$ cat config.mk
export PLATFORM = ihp-sg13g2
export DESIGN_NAME = muxa_sched
export DESIGN_NICKNAME = d
export VERILOG_FILES = /design/src/rtl/ddr3_ctrl_pkg.sv /design/src/rtl/muxa_wrr_arb.sv /design/src/rtl/muxa_sched.sv
export SDC_FILE = /design/constraint.sdc
export NUM_CORES = 1
export LEC_CHECK = 0
export BUFFER_PORTS_ARGS = -buffer_cell sg13g2_buf_2
export CORE_MARGIN = 20
export CORE_UTILIZATION = 56
export DETAILED_ROUTE_END_ITERATION = 10
export HOLD_SLACK_MARGIN = 0.06
export PLACE_DENSITY = 0.83
export SLEW_MARGIN = 10
export SYNTH_ARGS = -nofsm -noshare
export SYNTH_HDL_FRONTEND = slang
export SYNTH_SLANG_ARGS = --single-unit
export TNS_END_PERCENT = 20
$ cat constraint.sdc
create_clock -name clk -period 2.4 [get_ports clk]
set_input_delay 0.12 -clock clk [delete_from_list [all_inputs] [get_ports clk]]
set_output_delay 0.12 -clock clk [all_outputs]
set_load 0.01 [all_outputs]
$ cat src/rtl/ddr3_ctrl_pkg.sv
// ---------------------------------------------------------------------------
// ddr3_ctrl_pkg
// Shared types and constants for the DDR3 controller datapath schedulers.
//   muxa_state_t : muxA scheduler ownership state (IDLE only after reset)
//   SRC_P1/SRC_P2: out_src encodings for port 1 / port 2
//   MUXA_W*_DEF  : default weighted round-robin weights
// ---------------------------------------------------------------------------
package ddr3_ctrl_pkg;

    typedef enum logic [1:0] {
        IDLE = 2'd0,
        OWN1 = 2'd1,
        OWN2 = 2'd2
    } muxa_state_t;

    localparam logic SRC_P1 = 1'b1;
    localparam logic SRC_P2 = 1'b0;

    localparam int unsigned MUXA_W1_DEF = 2;
    localparam int unsigned MUXA_W2_DEF = 1;

    function automatic int unsigned max_u(input int unsigned a, input int unsigned b);
        return (a > b) ? a : b;
    endfunction

endpackage

$ cat src/rtl/muxa_wrr_arb.sv
// ---------------------------------------------------------------------------
// muxa_wrr_arb
// Two-port weighted round-robin arbiter for the muxA scheduler. Holds the
// ownership state and the consecutive-grant counter; grants are purely
// combinational from that state and the two valids.
//   clk, rst          : clock, synchronous active-high reset
//   p1_valid/p2_valid : requests
//   gnt1/gnt2         : one-hot (or zero) grant, forced low during reset
// ---------------------------------------------------------------------------
module muxa_wrr_arb
    import ddr3_ctrl_pkg::*;
#(
    parameter int unsigned W1         = MUXA_W1_DEF,
    parameter int unsigned W2         = MUXA_W2_DEF,
    parameter int unsigned FIRST_PORT = 1
) (
    input  logic clk,
    input  logic rst,
    input  logic p1_valid,
    input  logic p2_valid,
    output logic gnt1,
    output logic gnt2
);

    localparam int unsigned CW = $clog2(max_u(W1, W2)) + 1;
    localparam logic [CW-1:0] W1_C = CW'(W1);
    localparam logic [CW-1:0] W2_C = CW'(W2);

    muxa_state_t   state_q, state_d;
    logic [CW-1:0] consec_q, consec_d;
    logic          win1, win2;

    // State register
    always_ff @(posedge clk) begin
        if (rst) begin
            state_q  <= IDLE;
            consec_q <= '0;
        end else begin
            state_q  <= state_d;
            consec_q <= consec_d;
        end
    end

    // Next state: run length grows while the same port keeps winning,
    // saturating so long uncontended bursts cannot wrap back below Wx.
    always_comb begin
        state_d  = state_q;
        consec_d = consec_q;
        if (gnt1 || gnt2) begin
            state_d = gnt1 ? OWN1 : OWN2;
            if (state_d == state_q)
                consec_d = (consec_q == '1) ? consec_q : consec_q + 1'b1;
            else
                consec_d = CW'(1);
        end
    end

    // Outputs: grant decision
    always_comb begin
        win1 = 1'b0;
        win2 = 1'b0;
        if (p1_valid && !p2_valid) begin
            win1 = 1'b1;
        end else if (!p1_valid && p2_valid) begin
            win2 = 1'b1;
        end else if (p1_valid && p2_valid) begin
            case (state_q)
                OWN1: begin
                    win1 = (consec_q <  W1_C);
                    win2 = (consec_q >= W1_C);
                end
                OWN2: begin
                    win2 = (consec_q <  W2_C);
                    win1 = (consec_q >= W2_C);
                end
                default: begin
                    win1 = (FIRST_PORT == 1);
                    win2 = (FIRST_PORT != 1);
                end
            endcase
        end
        gnt1 = win1 & ~rst;
        gnt2 = win2 & ~rst;
    end

endmodule

$ cat src/rtl/muxa_sched.sv
// ---------------------------------------------------------------------------
// muxa_sched
// Shares the external muxA datapath between a 32-bit requester (port 1) and
// a 16-bit requester (port 2). Drives muxA's sel/in1/in2 from registers and
// carries a two-stage tag pipe so out_valid/out_src line up with muxA.outA.
//   clk, rst            : clock, synchronous active-high reset
//   p1_valid/data/ready : port-1 handshake, 32-bit payload
//   p2_valid/data/ready : port-2 handshake, 16-bit payload
//   mux_sel/in1/in2     : to muxA (sel=1 picks in1, sel=0 picks {16'h0,in2})
//   out_valid/out_src   : outA holds a new word / its source (1=p1, 0=p2)
//   gnt_cnt1/gnt_cnt2   : wrapping per-port grant counters
// ---------------------------------------------------------------------------
module muxa_sched
    import ddr3_ctrl_pkg::*;
#(
    parameter int unsigned W1         = MUXA_W1_DEF,
    parameter int unsigned W2         = MUXA_W2_DEF,
    parameter int unsigned FIRST_PORT = 1
) (
    input  logic        clk,
    input  logic        rst,
    input  logic        p1_valid,
    input  logic [31:0] p1_data,
    output logic        p1_ready,
    input  logic        p2_valid,
    input  logic [15:0] p2_data,
    output logic        p2_ready,
    output logic        mux_sel,
    output logic [31:0] mux_in1,
    output logic [15:0] mux_in2,
    output logic        out_valid,
    output logic        out_src,
    output logic [15:0] gnt_cnt1,
    output logic [15:0] gnt_cnt2
);

    logic        gnt1, gnt2;
    logic        sel_q, sel_d;
    logic [31:0] in1_q, in1_d;
    logic [15:0] in2_q, in2_d;
    logic        v0_q, v0_d;
    logic        src0_q, src0_d;
    logic        ov_q, osrc_q;
    logic [15:0] cnt1_q, cnt1_d;
    logic [15:0] cnt2_q, cnt2_d;

    muxa_wrr_arb #(
        .W1         (W1),
        .W2         (W2),
        .FIRST_PORT (FIRST_PORT)
    ) u_arb (
        .clk      (clk),
        .rst      (rst),
        .p1_valid (p1_valid),
        .p2_valid (p2_valid),
        .gnt1     (gnt1),
        .gnt2     (gnt2)
    );

    // Without a grant every mux register holds, keeping outA stable.
    always_comb begin
        sel_d  = sel_q;
        in1_d  = in1_q;
        in2_d  = in2_q;
        cnt1_d = cnt1_q;
        cnt2_d = cnt2_q;
        if (gnt1) begin
            sel_d  = 1'b1;
            in1_d  = p1_data;
            cnt1_d = cnt1_q + 16'd1;
        end else if (gnt2) begin
            sel_d  = 1'b0;
            in2_d  = p2_data;
            cnt2_d = cnt2_q + 16'd1;
        end
        v0_d   = gnt1 | gnt2;
        src0_d = gnt1 ? SRC_P1 : SRC_P2;
    end

    always_ff @(posedge clk) begin
        if (rst) begin
            sel_q  <= 1'b0;
            in1_q  <= '0;
            in2_q  <= '0;
            v0_q   <= 1'b0;
            src0_q <= 1'b0;
            ov_q   <= 1'b0;
            osrc_q <= 1'b0;
            cnt1_q <= '0;
            cnt2_q <= '0;
        end else begin
            sel_q  <= sel_d;
            in1_q  <= in1_d;
            in2_q  <= in2_d;
            v0_q   <= v0_d;
            src0_q <= src0_d;
            ov_q   <= v0_q;
            osrc_q <= src0_q;
            cnt1_q <= cnt1_d;
            cnt2_q <= cnt2_d;
        end
    end

    assign p1_ready  = gnt1;
    assign p2_ready  = gnt2;
    assign mux_sel   = sel_q;
    assign mux_in1   = in1_q;
    assign mux_in2   = in2_q;
    assign out_valid = ov_q;
    assign out_src   = osrc_q;
    assign gnt_cnt1  = cnt1_q;
    assign gnt_cnt2  = cnt2_q;

endmodule
$ cat ihp-sg13g2_excerpts/config.mk
# Some lines of ihp-sg13g2/config.mk
# The design's config.mk overrides what is set with ?=.
export DONT_USE_CELLS += \
sg13g2_lgcp_1 \
sg13g2_sighold \
sg13g2_slgcp_1 \
sg13g2_dfrbp_2
export MIN_ROUTING_LAYER    ?= Metal2
export MAX_ROUTING_LAYER    ?= Metal5
$ cat ihp-sg13g2_excerpts/tech.lef
# Some lines of ihp-sg13g2/lef/sg13g2_tech.lef
LAYER Metal2
  TYPE ROUTING ;
  DIRECTION VERTICAL ;
  PITCH 0.48 ;
  WIDTH 0.20 ;
END Metal2
LAYER Metal3
  TYPE ROUTING ;
  DIRECTION HORIZONTAL ;
  PITCH 0.42 ;
  WIDTH 0.20 ;
END Metal3
LAYER Metal4
  TYPE ROUTING ;
  DIRECTION VERTICAL ;
  PITCH 0.48 ;
  WIDTH 0.20 ;
END Metal4
LAYER Metal5
  TYPE ROUTING ;
  DIRECTION HORIZONTAL ;
  PITCH 0.42 ;
  WIDTH 0.20 ;
END Metal5
# Some lines of ihp-sg13g2/lef/sg13g2_stdcell.lef
SITE CoreSite
  CLASS CORE ;
  SIZE 0.48 BY 3.78 ;
END CoreSite
$ cat ihp-sg13g2_excerpts/setRC.tcl
# Some lines of ihp-sg13g2/setRC.tcl
# kohm/um and pF/um, for estimates until the routed wires are extracted.
set_layer_rc -layer Metal2 -resistance 2.53519E-03 -capacitance 1.69121E-04
set_layer_rc -layer Metal3 -resistance 1.54329E-03 -capacitance 1.82832E-04
set_layer_rc -layer Metal4 -resistance 6.31424E-04 -capacitance 1.66454E-04
set_layer_rc -layer Metal5 -resistance 6.84051E-04 -capacitance 8.57431E-05
set_wire_rc -signal -resistance 2.07259E-03 -capacitance 1.73072E-04
set_wire_rc -clock -resistance 2.48603E-03 -capacitance 1.44812E-04
$ cat ihp-sg13g2_excerpts/cells.lib
/* Excerpt of the cell library that the flow read, with its values unchanged. It holds, for a
   selection of cell families, the type with the most total area after synthesis. It also covers
   part of the worst setup path after synthesis. Delay tables are given for some arcs of that path,
   cut to the rows and columns near its slews and loads. Of an arc's conditions, only those that set
   its delay on the path are kept. The other tables are samples, cut to their first index points.
   Other cells, attributes and tables are omitted. */
/* ihp-sg13g2/lib/sg13g2_stdcell_typ_1p20V_25C.lib */
library (sg13g2_stdcell_typ_1p20V_25C) {
  delay_model : table_lookup;
  capacitive_load_unit (1,pf);
  leakage_power_unit : "1pW";
  time_unit : "1ns";
  voltage_unit : "1V";
  nom_temperature : 25;
  nom_voltage : 1.2;
  operating_conditions (sg13g2_stdcell_typ_1p20V_25C) {
    process : 1;
    temperature : 25;
    voltage : 1.2;
  }
  lu_table_template (TIMING_DELAY_7x7ds1) {
    variable_1 : input_net_transition;
    variable_2 : total_output_net_capacitance;
  }
  power_lut_template (passive_POWER_7x1ds1) {
    variable_1 : input_transition_time;
  }
  cell (sg13g2_a21oi_1) {
    area : 9.072;
    cell_leakage_power : 114.477;
    pin (Y) {
      direction : "output";
      function : "!((A1*A2)+B1)";
      max_capacitance : 0.3;
    }
    pin (A1) {
      direction : "input";
      capacitance : 0.00301392;
    }
    pin (A2) {
      direction : "input";
      capacitance : 0.00304949;
    }
    pin (B1) {
      direction : "input";
      capacitance : 0.00287829;
    }
  }
  cell (sg13g2_dfrbpq_1) {
    area : 48.9888;
    cell_leakage_power : 510.516;
    pin (Q) {
      direction : "output";
      function : "IQ";
      max_capacitance : 0.3;
      timing () {
        related_pin : "CLK";
        timing_sense : non_unate;
        timing_type : rising_edge;
        cell_rise (TIMING_DELAY_7x7ds1) {
          index_1 ("0.0186, 0.0966, 0.174");
          index_2 ("0.0234, 0.039");
          values ( \
            "0.221556, 0.264872", \
            "0.259702, 0.303134", \
            "0.28525, 0.328671" \
          );
        }
      }
    }
    pin (CLK) {
      direction : "input";
      capacitance : 0.00276968;
      internal_power () {
        rise_power (passive_POWER_7x1ds1) {
          index_1 ("0.0186, 0.0966");
          values ( \
            "0.0110468, 0.0106605" \
          );
        }
      }
    }
    pin (D) {
      direction : "input";
      capacitance : 0.00141962;
    }
    pin (RESET_B) {
      direction : "input";
      capacitance : 0.00508666;
    }
    ff (IQ,IQN) {
      clear : "RESET_B'";
      clocked_on : "CLK";
      next_state : "D";
    }
  }
  cell (sg13g2_mux2_1) {
    area : 18.144;
    pin (X) {
      direction : "output";
      function : "(!S*A0)+(S*A1)";
      max_capacitance : 0.3;
      timing () {
        related_pin : "S";
        timing_sense : negative_unate;
        timing_type : combinational;
        when : "(A0 * !A1)";
        cell_fall (TIMING_DELAY_7x7ds1) {
          index_1 ("0.0966, 0.174, 0.3294");
          index_2 ("0.001, 0.0234");
          values ( \
            "0.171992, 0.237997", \
            "0.193266, 0.259153", \
            "0.223782, 0.289763" \
          );
        }
      }
    }
    pin (A0) {
      direction : "input";
      capacitance : 0.00278055;
    }
    pin (A1) {
      direction : "input";
      capacitance : 0.00288461;
    }
    pin (S) {
      direction : "input";
      capacitance : 0.00505031;
    }
  }
  cell (sg13g2_nand2_1) {
    area : 7.2576;
    cell_leakage_power : 81.2456;
    pin (Y) {
      direction : "output";
      function : "!(A*B)";
      max_capacitance : 0.3;
    }
    pin (A) {
      direction : "input";
      capacitance : 0.00288593;
    }
    pin (B) {
      direction : "input";
      capacitance : 0.00297812;
    }
  }
  cell (sg13g2_nand3_1) {
    area : 9.072;
    pin (Y) {
      direction : "output";
      function : "!(A*B*C)";
      max_capacitance : 0.3;
      timing () {
        related_pin : "A";
        timing_sense : negative_unate;
        timing_type : combinational;
        cell_fall (TIMING_DELAY_7x7ds1) {
          index_1 ("0.0966, 0.174");
          index_2 ("0.001, 0.0234, 0.039");
          values ( \
            "0.0694206, 0.217081, 0.310674", \
            "0.0856332, 0.252329, 0.347774" \
          );
        }
      }
    }
    pin (A) {
      direction : "input";
      capacitance : 0.00287977;
    }
    pin (B) {
      direction : "input";
      capacitance : 0.00300949;
    }
    pin (C) {
      direction : "input";
      capacitance : 0.00297917;
    }
  }
  cell (sg13g2_nor2_1) {
    area : 7.2576;
    cell_leakage_power : 82.9235;
    pin (Y) {
      direction : "output";
      function : "!(A+B)";
      max_capacitance : 0.3;
    }
    pin (A) {
      direction : "input";
      capacitance : 0.00304068;
    }
    pin (B) {
      direction : "input";
      capacitance : 0.00291906;
    }
  }
  cell (sg13g2_nor4_1) {
    area : 10.8864;
    pin (Y) {
      direction : "output";
      function : "!(A+B+C+D)";
      max_capacitance : 0.3;
      timing () {
        related_pin : "D";
        timing_sense : negative_unate;
        timing_type : combinational;
        cell_rise (TIMING_DELAY_7x7ds1) {
          index_1 ("0.0186, 0.0966");
          index_2 ("0.001, 0.0234");
          values ( \
            "0.0712824, 0.340684", \
            "0.0957404, 0.36616" \
          );
        }
      }
    }
    pin (A) {
      direction : "input";
      capacitance : 0.00298675;
    }
    pin (B) {
      direction : "input";
      capacitance : 0.003003;
    }
    pin (C) {
      direction : "input";
      capacitance : 0.00297233;
    }
    pin (D) {
      direction : "input";
      capacitance : 0.00283259;
    }
  }
  cell (sg13g2_xnor2_1) {
    area : 14.5152;
    cell_leakage_power : 194.767;
    pin (Y) {
      direction : "output";
      function : "!(A^B)";
      max_capacitance : 0.3;
    }
    pin (A) {
      direction : "input";
      capacitance : 0.00562179;
    }
    pin (B) {
      direction : "input";
      capacitance : 0.00508831;
    }
  }
}
; ---- Cells and area after synthesis, for the excerpt's cell types
[synth_cells_by_type]
columns = cell_type, n, total_area_um2
row1 = dfrbpq_1, 88, 4311.0
row2 = nand2_1, 110, 798.3
row3 = a21oi_1, 64, 580.6
row4 = nor2_1, 27, 196.0
row5 = xnor2_1, 11, 159.7
row6 = mux2_1, 6, 108.9
row7 = nor4_1, 7, 76.2
row8 = nand3_1, 5, 45.4
row9 = other types (20), 115, 1110.3
row10 = all cells, 433, 7386.3

; ---- Worst setup path after synthesis, arc by arc
; No wires, ideal clock.
[synth_path_start]
path_type = reg-to-reg
launch_clk_at_ns = 0.0000
[synth_arcs]
columns = cell_type, arc, edges, input_slew_ns, fanout, load_cap_pF, cell_delay_ns
row1 = dfrbpq_1, CLK to Q, rise to rise, 0.0000, 6, 0.0275, 0.2239
row2 = nand3_1, A to Y, rise to fall, 0.1197, 6, 0.0196, 0.2017
row3 = nor2_2, A to Y, fall to rise, 0.1893, 8, 0.0247, 0.1687
row4 = nand4_1, D to Y, rise to fall, 0.1342, 1, 0.0027, 0.1317
row5 = nor4_1, D to Y, fall to rise, 0.0850, 1, 0.0051, 0.1415
row6 = mux2_1, S to X, rise to fall, 0.1527, 1, 0.0014, 0.1887
[synth_capture]
arrival_ns = 1.0562
required_time_ns = 2.2782
slack_ns = 1.2220

==> summary.txt <==
outcome: finished, violations left
failing checks: fanout limit
Initial DRC Count: 239
cts bufs inserted: 17
placed cells: 663
Die Span X: 155 um
Antenna Cells: 0
top cells by area, synth: dfrbpq_1 (58%), nand2_1 (11%), a21oi_1 (7.9%)
share of cells above drive strength 1: 0.215
clk slew on worst S/H paths: 0.04 ns
hold crit path type: register to register
slew margin rel.: 0.820
first drt pass iteration count: 4
H-tree Lvls: 4
Top Metal Used: Metal4
Worst Tran Pin Value: 0.452 ns
worst path required time: 2.59 ns
Die Span Y: 155 um
setup bufs post-CTS: 0
Synth Instances: 433
synthesized area: 7390 sq um
P&R area growth vs syn: 42.9%
Synth warnings: 1
vias in the first global route: 3902
flip-flop and latch area: 4310 sq um
Sink Count: 88
WHS: 0.261 ns
GRT Resource Usage Total: 0.0968
most common cell after layout, fill and taps aside: buf_2
Synth Flop Type: dfrbpq_1
leakage: 0.201 uW
Routed Antenna Nets: 0
Final min period: 1.74 ns
final hold vios: 0
area share of the largest cell type after synthesis: 0.584
global-route wire length before repair: 26000 um
CTS tree: done
Synth area leader: dfrbpq_1
max-fanout violation count: 1
Metal3 WL post-DR: 6550 um
Achievable Freq: 574 MHz
sequential fraction of the synthesis area: 0.584
VDD IR max: 0.00509 V
Metal2 wire length: 10100 um
largest net degree at the start of global routing: 17
fill count: 454
CP Launch Type: register
die area: 24000 sq um
WL final: 17200 um
number of tapcells: 0
#FFs+latches synth: 88
worst-path fanout max: 8
area of the multi-input gates: 2810 sq um
Syn Area/Cell: 17.1 sq um
via count: 3946
Max-Cap Viols: 0
row count: 29
Vias/cell: 5.34
Power Density: 305 nW/um^2
root buffer cell: buf_4
fin. max-slew vios: 0
wire per inst: 23.3 um
Initial Utilization: 0.590
Clock Skew: 0.00438 ns
hpwl dp: 12400 um
total gr overflow: 0
later-pin clock latency in the skew report: 0.34 ns
routability cong.: 0.572
CP Capture Type: register
most frequent cells in the layout: buf_2 (138), nand2_1 (110), dfrbpq_1 (88), tiehi (88), a21oi_1 (64)
period utilization: 0.725
CTS max path bufs: 2
# setup viols final: 0
Hold Buf Count CTS: 51
count of different cell masters after synthesis: 28
RSZ-0062 raised after global routing: no
# DRC: 0
Final nets: 785
post-cts resize count: 0
IO Pins: 137
Port Buf Inserts: 136
WL Metal4: 540 um
Final Non-Filler Cells: 739
Critical Path AT: 1.93 ns
setup TNS: 0 ns
critical path class: register to register
initial antenna violation count: 0
core area: 12500 sq um
metrics by stage:
stage          total power, uW  instance area, sq um  setup WS [ns]  utilization
3_3_place_gp              2290                  9290          0.859        0.742
5_1_grt                   3320                 10600          0.487        0.843
2_1_floorplan             2200                  8020           1.22            -
4_1_cts                   3230                 10600          0.722        0.843
6_report                  3220                 10600          0.659        0.843
3_5_place_dp              2300                  9290          0.744        0.742
synth_stat cells, types with 2 or more instances:
cell type,n
nand4_1,9
or4_1,2
nand2b_1,3
nand3_1,5
xnor2_1,11
or2_1,2
o21ai_1,15
nand2_1,110
a21oi_1,64
buf_1,15
or3_1,7
dfrbpq_1,88
xor2_1,3
a22oi_1,2
nor2_1,27
nor2_2,2
inv_1,9
mux2_1,6
nor3_1,10
nor4_1,7
buf_2,11
nor2b_1,13
nand3b_1,7
layer usage:
metal,GRT usage,vias to the layer above
Metal5,0,-
Metal3,0.127,102
Metal2,0.278,1802
Metal1,-,2042
Metal4,0.00154,0
final timing paths:
kind / start / end / slack, ns / depth (start not counted)
hold reg to reg: v0_q / out_valid / 0.26 / 1
hold / removal: v0_q / out_valid / 0.26 / 1
setup reg to reg: u_arb.state_q[1] / mux_in1[25] / 0.66 / 7
setup / recovery: u_arb.state_q[1] / mux_in1[25] / 0.66 / 7
logic make-up after synthesis:
logic type,Yosys count,synth area share
other,1,0.000983
muxes,6,0.0147
buffers and inverters,35,0.0349
and+or+nand+nor,207,0.236
AOI/OAI and AO/OA,82,0.102
DFF,88,0.584
xor gates and xnor gates,14,0.0275
report_power, final:
part           total [uW]  internal, uW  switching [uW]
Sequential           2070          2050            23.1
Clock                 883           512             370
Combinational         267           130             137
Total                3220          2690             530
registers in the layout (all words and copies together), names as in the netlist:
register / flops
u_arb.state_q: 2
u_arb.consec_q: 2
gnt_cnt2: 16
v0_q: 1
gnt_cnt1: 16
out_src: 1
src0_q: 1
mux_in1: 32
mux_in2: 16
out_valid: 1
critical path, cell delays in order, from the launching register on:
cell and delay, ns:
dfrbpq_1 0.21, nor2b_1 0.19, a22oi_1 0.13, o21ai_1 0.39, buf_1 0.25, buf_1 0.21
nand2_1 0.09, a21oi_1 0.12
area by class of cell:
class / instances / area share
inverter: 9 / 0.00464
timing repair buffer: 220 / 0.219
clock inverter: 8 / 0.00413
tie: 88 / 0.0605
multi-input combinational: 309 / 0.266
sequential: 88 / 0.408
clock buffer: 17 / 0.0371
Power figures use the tool's default switching activity.
